$ cat config.mk
export PLATFORM = asap7
export DESIGN_NAME = ghash_mult_sequencer
export DESIGN_NICKNAME = d
export VERILOG_FILES = /design/src/rtl/ghash_mult_sequencer.sv
export SDC_FILE = /design/constraint.sdc
export NUM_CORES = 1
export LEC_CHECK = 0
export ABC_CLOCK_PERIOD_IN_PS = 240
export BUFFER_PORTS_ARGS = -buffer_cell BUFx2_ASAP7_75t_R
export CORE_ASPECT_RATIO = 1.25
export CORE_MARGIN = 1.2
export CORE_UTILIZATION = 55
export CORNER = BC
export DETAILED_ROUTE_END_ITERATION = 8
export PLACE_DENSITY = 0.82
export SLEW_MARGIN = 20
export SYNTH_ARGS = -nofsm -noshare
export SYNTH_HDL_FRONTEND = slang
export SYNTH_SLANG_ARGS = --single-unit
$ cat constraint.sdc
# times in ps, capacitances in fF
create_clock -name clk -period 240 [get_ports clk]
set_input_delay 24 -clock clk [delete_from_list [all_inputs] [get_ports clk]]
set_output_delay 24 -clock clk [all_outputs]
set_load 10 [all_outputs]
$ cat src/rtl/ghash_mult_sequencer.sv
// GHASH accumulation controller: Y_i = (Y_{i-1} ^ X_i) * H over a block stream,
// sequencing one shared GF(2^DEGREE) multiplier with a completion timeout.
module ghash_mult_sequencer #(
   parameter int DEGREE  = 128,
   parameter int CNT_W   = 32,
   parameter int TIMEOUT = 1024
) (
   input  logic              clk,
   input  logic              rst_n,
   input  logic              h_load,
   input  logic [DEGREE-1:0] h_in,
   input  logic              start,
   input  logic              abort,
   input  logic              blk_valid,
   output logic              blk_ready,
   input  logic [DEGREE-1:0] blk_data,
   input  logic              blk_last,
   output logic              tag_valid,
   output logic [DEGREE-1:0] tag,
   input  logic              tag_ack,
   output logic              busy,
   output logic              error,
   output logic [CNT_W-1:0]  blk_count,
   output logic              mult_go,
   output logic [DEGREE-1:0] mult_x,
   output logic [DEGREE-1:0] mult_y,
   input  logic [DEGREE-1:0] mult_result,
   input  logic              mult_finished
);

   localparam int TMR_W = $clog2(TIMEOUT) + 1;

   typedef enum logic [2:0] {
      S_IDLE,
      S_WAIT_BLK,
      S_LAUNCH,
      S_WAIT_MULT,
      S_DONE,
      S_ERR
   } state_t;

   state_t            state_reg, state_next;
   logic [DEGREE-1:0] h_reg;
   logic [DEGREE-1:0] y_reg;
   logic              h_valid_reg;
   logic              last_reg;
   logic              seen_low_reg;
   logic [TMR_W-1:0]  timer_reg;

   logic load_h;
   logic start_ok;
   logic accept;
   logic complete;

   always_comb begin
      state_next = state_reg;
      load_h     = 1'b0;
      start_ok   = 1'b0;
      accept     = 1'b0;
      complete   = 1'b0;
      if (abort) begin
         state_next = S_IDLE;
      end else begin
         case (state_reg)
            S_IDLE: begin
               load_h = h_load;
               if (start && (h_valid_reg || h_load)) begin
                  start_ok   = 1'b1;
                  state_next = S_WAIT_BLK;
               end
            end
            S_WAIT_BLK: begin
               if (blk_valid) begin
                  accept     = 1'b1;
                  state_next = S_LAUNCH;
               end
            end
            S_LAUNCH: state_next = S_WAIT_MULT;
            S_WAIT_MULT: begin
               // A finished level is only trusted after it was seen low, so a
               // level left high by the previous product cannot be captured.
               if (mult_finished && seen_low_reg) begin
                  complete   = 1'b1;
                  state_next = last_reg ? S_DONE : S_WAIT_BLK;
               end else if (timer_reg == TMR_W'(TIMEOUT - 1)) begin
                  state_next = S_ERR;
               end
            end
            S_DONE: begin
               if (tag_ack) state_next = S_IDLE;
            end
            S_ERR:   state_next = S_ERR;
            default: state_next = S_IDLE;
         endcase
      end
   end

   assign blk_ready = (state_reg == S_WAIT_BLK);
   assign busy      = (state_reg != S_IDLE);

   always_ff @(posedge clk or negedge rst_n) begin
      if (!rst_n) begin
         state_reg    <= S_IDLE;
         h_reg        <= '0;
         y_reg        <= '0;
         h_valid_reg  <= 1'b0;
         last_reg     <= 1'b0;
         seen_low_reg <= 1'b0;
         timer_reg    <= '0;
         mult_go      <= 1'b0;
         mult_x       <= '0;
         mult_y       <= '0;
         tag          <= '0;
         tag_valid    <= 1'b0;
         error        <= 1'b0;
         blk_count    <= '0;
      end else begin
         state_reg <= state_next;
         mult_go   <= (state_next == S_LAUNCH);
         tag_valid <= (state_next == S_DONE);
         error     <= (state_next == S_ERR);

         if (load_h) begin
            h_reg       <= h_in;
            h_valid_reg <= 1'b1;
         end
         if (start_ok) begin
            y_reg     <= '0;
            blk_count <= '0;
         end
         // Operands are latched on accept and held untouched until the next accept.
         if (accept) begin
            mult_x   <= y_reg ^ blk_data;
            mult_y   <= h_reg;
            last_reg <= blk_last;
         end
         if (state_reg == S_LAUNCH) begin
            seen_low_reg <= 1'b0;
            timer_reg    <= '0;
         end
         if (state_reg == S_WAIT_MULT) begin
            timer_reg <= timer_reg + 1'b1;
            if (!mult_finished) seen_low_reg <= 1'b1;
         end
         if (complete) begin
            y_reg <= mult_result;
            if (blk_count != '1) blk_count <= blk_count + 1'b1;
            if (last_reg) tag <= mult_result;
         end
      end
   end

endmodule

==> Word-level counts from Yosys, hierarchy flattened <==
Cells that the tools add are included.
{ "op_classes": {"addsub": 2, "mul": 0, "div_mod_pow": 0, "n_lt_le_gt_ge": 0, "n_eq_ne": 10, "shift": 0, "n_mux": 29, "bitwise": 1, "n_reduce_logical": 8} }
{ "ops": {"columns": ["operator", "count"], "rows": [
  ["128-bit two-way mux", 2],
  ["128-bit XOR", 1],
  ["32-bit two-way mux", 3],
  ["32-bit by 1-bit adder with 32-bit output, second input constant", 1],
  ["32-bit inequality test, second input constant", 1],
  ["11-bit two-way mux", 2],
  ["3-bit two-way mux", 7],
  ["3-bit one-hot mux with 6 select lines", 1],
  ["1-bit two-way mux", 14],
  ["3-bit equality test, second input constant", 4],
  ["11-bit by 1-bit adder with 11-bit output, second input constant", 1],
  ["11-bit by 10-bit equality test with 1-bit output, second input constant", 1],
  ["3-bit by 2-bit equality test with 1-bit output, second input constant", 3],
  ["2-bit nonzero test", 2],
  ["3-bit by 1-bit equality test with 1-bit output, second input constant", 1],
  ["3-bit logical NOT", 1],
  ["3-bit nonzero test", 1],
  ["1-bit logical AND", 2],
  ["2-bit AND reduction", 1],
  ["1-bit logical OR", 1]
]} }
{ "word_totals": {"register_bits": 692, "latch_bits": 0, "mem_bits_rw": 0, "mem_bits_ro": 0, "input_bits": 393, "out_inout_bits": 421, "word_cells": 64, "n_memories": 0} }

==> Longest topological paths before layout <==
Gate-level depths: netlist (run 1).
{ "depth": {"ltp_word": 8, "ltp_mapped": 8} }

==> Worst setup path after synthesis (run 1) <==
No wires, ideal clock.
{ "synth_path": {"path_type": "reg-to-reg", "startpoint": "register state_reg[1]", "endpoint": "register tag[100]", "arrival_ps": 213.9, "required_ps": 225.2, "path_slack_ps": 11.4, "path_stages_with_launch": 8, "path_buffers": 3, "synth_period_minus_slack_ps": 228.6, "path_cell_list": "DFFASRHQNx1 INVx1 AND4x1 AND3x1 BUFx2 BUFx2 BUFx2 AO21x1"} }
{ "synth_between": {"elab_chain_cells": 4} }
{ "synth_rtl": {"columns": ["element", "line", "text"], "rows": [
  ["start, declared", "42", "state_t state_reg, state_next;"],
  ["start signal, assigned", "118", "state_reg <= state_next;"],
  ["3-bit by 2-bit equality test with 1-bit output", "64", "case (state_reg)"],
  ["1-bit two-way mux", "64", null],
  ["1-bit two-way mux", "61", "if (abort) begin"],
  ["2-bit AND reduction (no source line)", null, null],
  ["end signal, assigned", "148", "if (last_reg) tag <= mult_result;"],
  ["end, declared", "19", "output logic [DEGREE-1:0] tag,"]
]} }
No other way between the ends.
A chain may end at the register's enable or synchronous reset.

==> Worst setup path after layout (run 1) <==
{ "layout_path": {"startpoint": "register state_reg[2]", "endpoint": "register blk_count[14]"} }
{ "layout_between": {"elab_chain_cells": 6} }
{ "layout_rtl": {"columns": ["element", "line", "text"], "rows": [
  ["3-bit logical NOT", "64", null],
  ["1-bit two-way mux", "64", null],
  ["1-bit two-way mux", "61", null],
  ["32-bit two-way mux", "127", "if (start_ok) begin"],
  ["32-bit two-way mux", "147", "if (blk_count != '1) blk_count <= blk_count + 1'b1;"],
  ["32-bit two-way mux (*)", "145", "if (complete) begin"],
  ["end signal, assigned", "147", null],
  ["end, declared", "23", "output logic [CNT_W-1:0] blk_count,"]
]} }
Every way passes the cells marked *; elsewhere a longest branch is shown, timed or not.

==> results of run 1 <==
-- Yosys cell counts --
cell type	instances	share of area, %
AO221x1	2	0.064
OA22x2	3	0.096
BUFx6f	5	0.16
XOR2x2	1	0.035
OR3x2	3	0.067
OAI21x1	146	3.7
BUFx12f	1	0.057
OA211x2	9	0.23
AO21x1	408	7.8
AND3x1	11	0.21
NOR3x2	1	0.064
BUFx2	142	2.3
NAND2x1	135	2.6
DFFASRHQNx1	692	57
AO32x1	15	0.38
OR5x1	4	0.10
AOI211x1	1	0.038
INVx1	435	4.2
BUFx3	20	0.38
AO22x1	3	0.086
BUFx4	6	0.13
OR3x1	24	0.46
OR4x2	1	0.025
OA33x2	1	0.032
AND2x2	139	2.7
XNOR2x2	130	4.6
OR2x2	12	0.23
TIEHIx1	1	0.0096
OA21x2	267	6.0
NOR2x1	263	5.0
AOI22x1	4	0.13
OR4x1	19	0.42
OAI22x1	13	0.41
AND4x1	1	0.022
AOI21x1	4	0.10
-- critical path, delay by kind of cell, from the launching register on --
kind            cells  cell delay (ps)
compound gates      2               41
buf+inv             3               53
flops               1               44
simple gates        2               64
-- routing by layer --
layer | track usage (%) | vias up
M5 | 7.09 | 36
M2 | 36.1 | 22800
M4 | 8.63 | 1168
M7 | 0 | -
M6 | 0 | 4
M3 | 37.1 | 6793
M1 | - | 14200
-- final cells by class --
class / count / area [µm²]
Inverter: 435 / 19.1
Tie cell: 692 / 30.3
Clock inverter: 8 / 0.977
Timing Repair Buffer: 2262 / 173
Sequential cell: 692 / 262
Tap cell: 296 / 8.63
Multi-Input combinational cell: 1620 / 163
Fill cell: 2237 / 148
Clock buffer: 53 / 14.0
-- kinds of logic (layout without fill, tap and decap cells) --
group / after synthesis / after routing / share of synthesized area (%)
AO/OA/AOI/OAI: 876 / 876 / 19.0
flip-flops: 692 / 692 / 57.3
AND/OR/NAND/NOR: 613 / 613 / 11.9
buffers and inverters: 609 / 2758 / 7.15
XOR/XNOR: 131 / 131 / 4.59
other: 1 / 692 / 0.00956
-- stage by stage --
step	setup slack, ps	hold WS, ps	setup TNS (ps)
after floorplan	11.4	7.10	0
after global placement	5.71	28.0	0
after detailed placement	3.35	27.2	0
after CTS	3.01	-34.9	0
after global routing	-7.05	-2.53	-51.4
final	-2.04	1.66	-4.80
-- final timing paths --
check | depth (start not counted) | from | to | slack (ps)
setup / recovery | 7 | state_reg[2]$_DFF_PN0_ | blk_count[14]$_DFF_PN0_ | -2
hold / removal | 5 | blk_data[70] | mult_x[70]$_DFFE_PN0P_ | 2
setup reg to reg | 7 | state_reg[2]$_DFF_PN0_ | blk_count[14]$_DFF_PN0_ | -2
hold reg to reg | 1 | blk_count[31]$_DFF_PN0_ | blk_count[31]$_DFF_PN0_ | 42
max in group asynchronous | 5 | rst_n | h_reg[26]$_DFFE_PN0P_ | 143
min in group asynchronous | 5 | rst_n | tag[66]$_DFFE_PN0P_ | 14
-- power groups by stage --
| stage | sequential (W) | combinational [W] | clock [W] |
|---|---|---|---|
| global route | 0.00634 | 0.00915 | 0.00330 |
| finish | 0.00631 | 0.00901 | 0.00324 |
| global placement | 0.00626 | 0.00781 | 0 |
| CTS | 0.00619 | 0.00849 | 0.00317 |
| detailed placement | 0.00629 | 0.00786 | 0 |
| floorplan | 0.00622 | 0.00601 | 0 |
-- timing repair --
action	in CTS	in global routing
endpoints found under the setup margin	13	126
setup buffers	3	6
pin swaps	0	5
hold endpoints to repair	588	301
gates cloned	0	3
gates resized for setup	0	17
hold buffers	952	346
==> summary.md, run 1 <==
| Metric | Value |
|---|---|
| Status | `finished, violations left` |
| Failing checks | `setup timing` |
| IO Count | `814` |
| Clock Power Share | `17.5%` |
| DR WL M3 | `8.81 mm` |
| Fin crit share | `101%` |
| Max Used Layer | `M7` |
| Crit path max fanout | `47` |
| Gate Count Post-Synth | `2922` |
| Placed inst area | `559 µm²` |
| Seq cells post-synth | `692` |
| TritonRoute pass-1 iters | `7` |
| Slew margin rel. | `39.1%` |
| DP Wirelength | `9.32 mm` |
| Routed wire length per instance | `2.96 µm` |
| CTS max path bufs | `3` |
| Power Density | `27700 nW/µm²` |
| Full die area | `977 µm²` |
| Final Net Count | `6130` |
| Worst Clk Skew | `8.16 ps` |
| Setup ws final | `-2.04 ps` |
| Antenna viol nets, final | `0` |
| Synth cell types | `35` |
| Critical Path Max Stage Delay | `44 ps` |
| Design Area, Final | `671 µm²` |
| CTS root buffer | `BUFx8` |
| Most common cell after layout, fill and taps aside | `BUFx2` |
| Grt ovf | `0` |
| Seq/Total Area, Yosys | `57.3%` |
| Final std cells w/o fill | `6058` |
| Layout Utilization | `81.9%` |
| Overall routed net length | `17.9 mm` |
| VDD IR max | `18400 µV` |
| Synth Cell Area | `458 µm²` |
| Clock transition at path regs | `20 ps` |
| Finish-stage setup viols | `4` |
| Die X | `28.2 µm` |
| Worst-Margin Slew | `195 ps` |
| Starting DRT DRC Count | `1323` |
| Register share of total power | `34.0%` |
| Sw frac | `44.6%` |
| Clock Sinks | `692` |
| Total power | `0.0186 W` |
| Die Ht | `34.6 µm` |
| Slowest cell on crit path | `DFFASRHQNx1` |
| CTS tree | `built` |
| Placed cells | `4687` |
| Total Routing Usage GR | `18.0%` |
| Vias/cell | `7.42` |
| Antenna Cells | `0` |
| Max-Cap Viols | `0` |
| Cts bufs inserted | `34` |
| Layout cell share with drive strength beyond 1 | `50.3%` |
| Worst EP arrival | `300 ps` |
| Synth warn | `1` |
| Worst EP required | `298 ps` |
| Final Max Tran Viols | `0` |
| Drc violations | `0` |
| Max Clk Rate | `4130 MHz` |
| Hold Crit Class | `in2reg` |
| Hold Fails Final Rpt | `0` |
| First-pass GRT wire length | `22.0 mm` |
| Core Box Area | `819 µm²` |
| Starting Density | `55.9%` |
| Most frequent cells in the layout | `BUFx2 (2113), DFFASRHQNx1 (692), TIEHIx1 (692), INVx1 (432), AO21x1 (408)` |
| Total number of H-tree levels | `2` |
| M4 WL | `3.56 mm` |
| Area growth syn-to-layout | `46.7%` |
| Min Tclk post-route | `242 ps` |
| PortBufs | `813` |
| Worst Setup End Kind | `flop` |
| Type of the worst setup path | `reg2reg` |
| Nature of the critical path startpoint | `flop` |
| Number of cell rows | `118` |
| Syn Area/Cell | `0.157 µm²` |
| Combinational power share | `48.5%` |
| LEAKAGE | `363 nW` |
| Vias in the first global route | `37000` |
| Wire length on M2 | `4.01 mm` |
| P_sw | `0.00829 W` |
| Total number of vias | `45000` |
| Clock Latency Late Sink | `75 ps` |
| Int Power | `0.0103 W` |
| Worst-path cell chain | `BUFx3, INVx1, OR3x1, OR3x4, BUFx24, OAI21x1, OA211x2` |
| Placer Congestion | `0.613` |
| Largest net degree at the start of global routing | `62` |
No activity file was read; power rests on OpenSTA's default activity.
==> run 2: changes to the inputs <==
CORE_UTILIZATION = 45   (was 55)
PLACE_DENSITY = 0.69   (was 0.82)
==> run 2 against run 1 <==
Compared with the run above:
- the run still ends with setup timing unresolved
- global-route usage is 4.7 points lower
- worst setup slack got worse by 7.7 ps
- via count shrank 12%
- largest power group unchanged
==> summary.md, run 2 (synthesized netlist as in run 1, its figures left out) <==
| Metric | Value |
|---|---|
| Status | `finished, violations left` |
| Failing checks | `setup timing` |
| First-pass GRT wire length | `19.7 mm (-10%)` |
| Type of the worst setup path | `reg2reg` |
| Worst Setup End Kind | `flop` |
| VDD IR max | `10700 µV (-42%)` |
| Worst Clk Skew | `7.23 ps (-0.931 ps)` |
| Die Ht | `38.1 µm (+9.8%)` |
| Drc violations | `0 (unchanged)` |
| Vias in the first global route | `34000 (-8.0%)` |
| Clock Power Share | `17.2% (-0.3 points)` |
| Starting Density | `45.5% (-10 points)` |
| PortBufs | `813 (unchanged)` |
| Clock Sinks | `692 (unchanged)` |
| Die X | `30.9 µm (+9.7%)` |
| Worst EP arrival | `313 ps (+13 ps)` |
| Design Area, Final | `667 µm² (-0.66%)` |
| Combinational power share | `48.3% (-0.2 points)` |
| Clock Latency Late Sink | `72 ps (-2 ps)` |
| Slew margin rel. | `47.2% (+8.1 points)` |
| Full die area | `1180 µm² (+20%)` |
| Number of cell rows | `131 (+11%)` |
| Core Box Area | `1010 µm² (+23%)` |
| Total Routing Usage GR | `13.3% (-4.7 points)` |
| RSZ-0062 raised after global routing | `yes` |
| Slowest cell on crit path | `DFFASRHQNx1` |
| Area taken by multi-input logic gates | `163 µm² (-0.16%)` |
| Total number of H-tree levels | `2 (unchanged)` |
| Area growth syn-to-layout | `45.7%` |
| Placed inst area | `560 µm² (+0.17%)` |
| Starting DRT DRC Count | `1047 (-21%)` |
| Cts bufs inserted | `36 (+5.9%)` |
| Total number of vias | `39500 (-12%)` |
| Register share of total power | `34.5% (+0.5 points)` |
| Filler instances | `4438 (+98%)` |
| Crit path max fanout | `42 (-11%)` |
| Overall routed net length | `14.2 mm (-21%)` |
| Critical Path Max Stage Delay | `46 ps (+2 ps)` |
| Final Max Tran Viols | `0 (unchanged)` |
| Hold Crit Class | `in2reg` |
| Fin crit share | `104% (+3.2 points)` |
| Final Net Count | `6078 (-0.85%)` |
| Power Density | `27000 nW/µm² (-2.5%)` |
| Clock transition at path regs | `16 ps (-4 ps)` |
| Max-Cap Viols | `0 (unchanged)` |
| Routed wire length per instance | `2.34 µm (-21%)` |
| Finish-stage setup viols | `19 (+15)` |
| Worst-path cell chain | `BUFx6f, NAND2x1, OR4x2, BUFx6f, BUFx6f, AO21x1` |
| Most common cell after layout, fill and taps aside | `BUFx2` |
| DP Wirelength | `9.65 mm (+3.5%)` |
| CTS root buffer | `BUFx8` |
| CTS tree | `built` |
| CTS max path bufs | `3 (unchanged)` |
| Antenna Cells | `0 (unchanged)` |
| Antenna viol nets, final | `0 (unchanged)` |
| Int Power | `0.0101 W (-1.5%)` |
| LEAKAGE | `352 nW (-2.8%)` |
| Min Tclk post-route | `250 ps (+7.68 ps)` |
| Largest net degree at the start of global routing | `69 (+11%)` |
| Worst EP required | `303 ps (+5 ps)` |
| Nature of the critical path startpoint | `flop` |
| Most frequent CP cell | `BUFx6f` |
| Most frequent cells in the layout | `BUFx2 (2073), DFFASRHQNx1 (692), TIEHIx1 (692), INVx1 (432), AO21x1 (408)` |
| Reg area | `262 µm² (unchanged)` |
| Max Clk Rate | `4000 MHz (-3.1%)` |
| Placer Congestion | `0.592 (-3.5%)` |
| Final setup TNS | `-126 ps (-121 ps)` |
| Vias/cell | `6.54 (-12%)` |
| Setup ws final | `-9.72 ps (-7.68 ps)` |
| P_sw | `0.00786 W (-5.2%)` |
| Layout cell share with drive strength beyond 1 | `49.8% (-0.51 points)` |
| Hold Fails Final Rpt | `0 (unchanged)` |
| TritonRoute pass-1 iters | `4 (-3)` |
| IO Count | `814 (unchanged)` |
| Grt ovf | `0 (unchanged)` |
| Sw frac | `43.7% (-0.94 points)` |
| Worst-Margin Slew | `169 ps (-26.0 ps)` |
-- run 2: per-stage QoR --
step | worst slack (ps) | hold WS [ps] | util, % | std cells | power (W)
5_1_grt | -4.58 | -1.23 | 66.2 | 6037 | 0.0184
2_1_floorplan | 11.4 | 7.10 | - | 3613 | 0.0122
6_report | -9.72 | 3.30 | 66.2 | 6037 | 0.0180
4_1_cts | 0.813 | -17.4 | 64.0 | 5734 | 0.0178
3_3_place_gp | 9.15 | 31.2 | 55.6 | 4716 | 0.0141
3_5_place_dp | 6.73 | 32.9 | 55.6 | 4716 | 0.0142
-- run 2: power by group through the flow --
stage	clock network, W	logic [W]	registers, W
floorplan	0	0.00601	0.00622
global placement	0	0.00785	0.00627
detailed placement	0	0.00787	0.00628
CTS	0.00311	0.00847	0.00619
global route	0.00322	0.00891	0.00626
finish	0.00310	0.00867	0.00621
-- run 2: area by class of cell --
class	instances	share of cell area, %
Sequential cell	692	39.3
Timing Repair Buffer	2208	25.2
Multi-Input combinational cell	1620	24.4
Tie cell	692	4.54
Inverter	435	2.86
Clock buffer	47	1.91
Tap cell	328	1.43
Clock inverter	15	0.273
-- run 2: worst paths after layout --
check	start	endpoint	slack, ps	depth (start not counted)
max	state_reg[2]$_DFF_PN0_	mult_x[75]$_DFFE_PN0P_	-10	6
min	blk_data[45]	mult_x[45]$_DFFE_PN0P_	3	5
max reg2reg	state_reg[2]$_DFF_PN0_	mult_x[75]$_DFFE_PN0P_	-10	6
min reg2reg	blk_count[3]$_DFF_PN0_	blk_count[3]$_DFF_PN0_	42	1
max in group asynchronous	rst_n	tag[30]$_DFFE_PN0P_	142	5
min in group asynchronous	rst_n	mult_y[57]$_DFFE_PN0P_	10	5
-- run 2: critical path: cells and delay by family, from the launching register on --
family | cells | cell delay, ps
AND/OR/NAND/NOR | 2 | 46
flip-flops | 1 | 46
AO/OA/AOI/OAI | 1 | 33
buffers and inverters | 3 | 64
-- run 2: routing by layer --
layer  global-route usage [%]  vias up  wire [µm]
M7                          0        -          0
M6                          0        2          0
M1                          -    14100          -
M3                       26.4     3649       6910
M4                       5.84      616       2230
M5                       4.57        4        808
M2                       28.9    21200       4210
-- run 2: repair_timing --
action | 4_1_cts | 5_1_grt
hold buffers | 956 | 302
hold endpoints to repair | 633 | 248
gates resized for setup | 0 | 6
setup endpoints to repair | 0 | 185
setup buffers | 0 | 1
==> run 3: changes to the inputs <==
ABC_AREA = 1   (was default)
==> run 3 against run 2 <==
Compared with the run above:
- the run still ends with setup timing unresolved
- critical path depth is 3 higher
- worst setup slack improved by 2.3 ps
- synthesized area is 0.80% higher
- clock power down 4%
- utilization increased by 0.65 points
- final area is 2.1% higher
- clock-buffer cell count decreased by 1
- cell count up 4.4%
- maximum frequency up 0.93%
- non-clock buffer count grew 142
- critical path type unchanged
==> summary.md, run 3 <==
| Metric | Value |
|---|---|
| Slew margin rel. | `52.1% (+4.9 points)` |
| TritonRoute pass-1 iters | `4 (unchanged)` |
| Grt ovf | `0 (unchanged)` |
| Overall routed net length | `14.6 mm (+3.1%)` |
| Seq cells post-synth | `692 (unchanged)` |
| Most frequent cells in the layout | `BUFx2 (2234), DFFASRHQNx1 (692), TIEHIx1 (692), INVx1 (580), NAND2x1 (356)` |
| Syn Area/Cell | `0.152 µm² (-2.9%)` |
| Top cells by area, synth | `DFFASRHQNx1 (57%), NAND2x1 (6.8%), OA21x2 (5.8%), NOR2x1 (5.7%), INVx1 (5.5%)` |
| CP bufs+invs | `4 (+1)` |
| Number of cell rows | `132 (+0.76%)` |
| Crit path max fanout | `40 (-4.8%)` |
| Antenna Cells | `0 (unchanged)` |
| Primary FF master, synth | `DFFASRHQNx1` |
| Type of the worst setup path | `reg2reg` |
| Fin crit share | `103% (-0.96 points)` |
| Hold Fails Final Rpt | `0 (unchanged)` |
| Async S/R FF share, synth | `100% (unchanged)` |
| Area growth syn-to-layout | `47.6%` |
| Total number of vias | `40900 (+3.6%)` |
| Placer Congestion | `0.596 (+0.78%)` |
| Worst-Margin Slew | `153 ps (-15.6 ps)` |
| Min Tclk post-route | `247 ps (-2.30 ps)` |
| Hold Crit Class | `in2reg` |
| Total Routing Usage GR | `13.4% (+0.14 points)` |
| DP Wirelength | `9.62 mm (-0.27%)` |
| CTS tree | `built` |
| Clock transition at path regs | `15 ps (about the same)` |
| Failing checks | `setup timing` |
| Design Area, Final | `681 µm² (+2.1%)` |
| Setup ws final | `-7.42 ps (+2.30 ps)` |
| Vias in the first global route | `35100 (+3.1%)` |
| Worst Clk Skew | `8.00 ps (+0.767 ps)` |
| Starting Density | `45.3% (-0.16 points)` |
| Worst-path cell chain | `INVx1, NAND2x2, NOR2x2, AND3x4, BUFx3, BUFx10, NOR2x2, AO21x1, BUFx2` |
| Gate Count Post-Synth | `3032 (+3.8%)` |
| Seq/Total Area, Yosys | `56.9% (-0.45 points)` |
| Worst EP required | `306 ps (+3 ps)` |
| Hold_ws | `3.58 ps (+0.282 ps)` |
| Final Max Tran Viols | `0 (unchanged)` |
| Final setup TNS | `-55.3 ps (+70.8 ps)` |
| Synth cell types | `31 (-11%)` |
| Placed inst area | `561 µm² (+0.14%)` |
| Synth area leader | `DFFASRHQNx1` |
| IO Count | `814 (unchanged)` |
| CP top delay family | `simple AND/OR/NAND/NOR gates` |
| Filler instances | `4450 (+0.27%)` |
| Hold depth | `5 (unchanged)` |
| Die X | `31.0 µm (+0.37%)` |
| PortBufs | `813 (unchanged)` |
| Layout cell share with drive strength beyond 1 | `47.9% (-1.9 points)` |
| Cells on worst reg2reg path | `9 (+3)` |
| Power Density | `25900 nW/µm² (-3.8%)` |
| Full die area | `1190 µm² (+0.74%)` |
| Status | `finished, violations left` |
| Most common cell after layout, fill and taps aside | `BUFx2` |
| Max Clk Rate | `4040 MHz (+0.93%)` |
| Drc violations | `0 (unchanged)` |
| Worst Setup End Kind | `flop` |
| Routed wire length per instance | `2.32 µm (-1.2%)` |
| Vias/cell | `6.50 (-0.70%)` |
| Final Net Count | `6339 (+4.3%)` |
| Most frequent cell after synthesis | `DFFASRHQNx1` |
| Cts bufs inserted | `35 (-2.8%)` |
| Largest net degree at the start of global routing | `76 (+10%)` |
| Synth warn | `1 (unchanged)` |
| Reg2reg setup slack | `-7 ps (+2 ps)` |
| Worst EP arrival | `314 ps (about the same)` |
| CTS max path bufs | `3 (unchanged)` |
| RSZ-0062 raised after global routing | `yes` |
| Synth Cell Area | `461 µm² (+0.80%)` |
| Clock Latency Late Sink | `74 ps (+2 ps)` |
| VDD IR max | `9900 µV (-7.3%)` |
| Most common library cells after synthesis | `DFFASRHQNx1 (692), INVx1 (580), NAND2x1 (356)` |
| Core Box Area | `1020 µm² (+1.1%)` |
| Total number of H-tree levels | `2 (unchanged)` |
| CTS root buffer | `BUFx8` |
| Critical Path Max Stage Delay | `51 ps (+5 ps)` |
| Crit path depth | `9 (+3)` |
| Most frequent CP cell | `NOR2x2` |
| Top cell type's share of synthesized area | `56.9% (-0.45 points)` |
| First-pass GRT wire length | `20.2 mm (+2.1%)` |
| Starting DRT DRC Count | `859 (-18%)` |
| Nature of the critical path startpoint | `flop` |
| Finish-stage setup viols | `17 (-2)` |
| Clock Sinks | `692 (unchanged)` |
| Die Ht | `38.2 µm (+0.37%)` |
| Slowest cell on crit path | `DFFASRHQNx1` |
| LEAKAGE | `364 nW (+3.2%)` |
| Antenna viol nets, final | `0 (unchanged)` |
| Max-Cap Viols | `0 (unchanged)` |
==> run 3: timing repair <==
| item | in CTS | in global routing |
|---|---|---|
| setup buffers | 0 | 8 |
| hold endpoints to repair | 662 | 254 |
| endpoints found under the setup margin | 0 | 64 |
| hold buffers | 976 | 448 |
| gates resized for setup | 0 | 39 |
==> run 3: kinds of logic (layout without fill, tap and decap cells) <==
group	after synthesis	after routing	share of synthesized area, %
AO/OA/AOI/OAI	745	745	16.4
XOR/XNOR	136	136	4.73
buffers and inverters	747	2993	8.24
flip-flops	692	692	56.9
other	1	692	0.00948
AND/OR/NAND/NOR	711	711	13.7
==> run 3: final cells by class <==
class,instances,area (µm²),share of cell area (%)
timing repair buffer,2350,177,26.0
clock inverter,14,1.36,0.199
tap,331,9.65,1.42
clock buffer,46,12.3,1.80
sequential,692,262,38.5
inverter,583,25.5,3.75
tie,692,30.3,4.44
multi-input combinational,1592,163,23.9
==> run 3: worst paths after layout <==
check / to / from
worst min-delay path: h_reg[109]$_DFFE_PN0P_ / h_in[109]
worst max-delay path: tag[15]$_DFFE_PN0P_ / state_reg[1]$_DFF_PN0_
max in group asynchronous: blk_count[21]$_DFF_PN0_ / rst_n
worst max register to register: tag[15]$_DFFE_PN0P_ / state_reg[1]$_DFF_PN0_
min in group asynchronous: mult_y[30]$_DFFE_PN0P_ / rst_n
worst min register to register: h_valid_reg$_DFFE_PN0P_ / h_valid_reg$_DFFE_PN0P_
==> run 3: report_power, final <==
group          switching (W)  total [W]  internal [W]
Sequential          0.000773    0.00623       0.00546
Combinational        0.00539    0.00844       0.00305
Clock                0.00153    0.00299       0.00146
==> run 3: metrics by stage <==
stage	total power, W	std cells	setup WS, ps	util (%)
after floorplan	0.0120	3723	20.4	-
after global placement	0.0138	4807	20.4	55.1
after detailed placement	0.0138	4807	18.7	55.1
after CTS	0.0174	5843	4.85	63.4
after global routing	0.0180	6300	-15.6	66.9
final	0.0177	6300	-7.42	66.9
==> run 3: routing by layer <==
| metal | track usage [%] | share of wire (%) | wire [µm] |
|---|---|---|---|
| M7 | 0 | 0 | 0 |
| M6 | 0 | 0 | 0 |
| M5 | 5.09 | 5.7 | 829 |
| M4 | 5.95 | 16 | 2400 |
| M3 | 26.8 | 49 | 7190 |
| M2 | 28.6 | 29 | 4180 |
==> run 3: worst register-to-register path, delay by kind of cell (launching register included) <==
| kind | cells | stage delay [ps] |
|---|---|---|
| buffers and inverters | 4 | 73 |
| flip-flops | 1 | 51 |
| AND/OR/NAND/NOR | 4 | 101 |
| AO/OA/AOI/OAI | 1 | 18 |
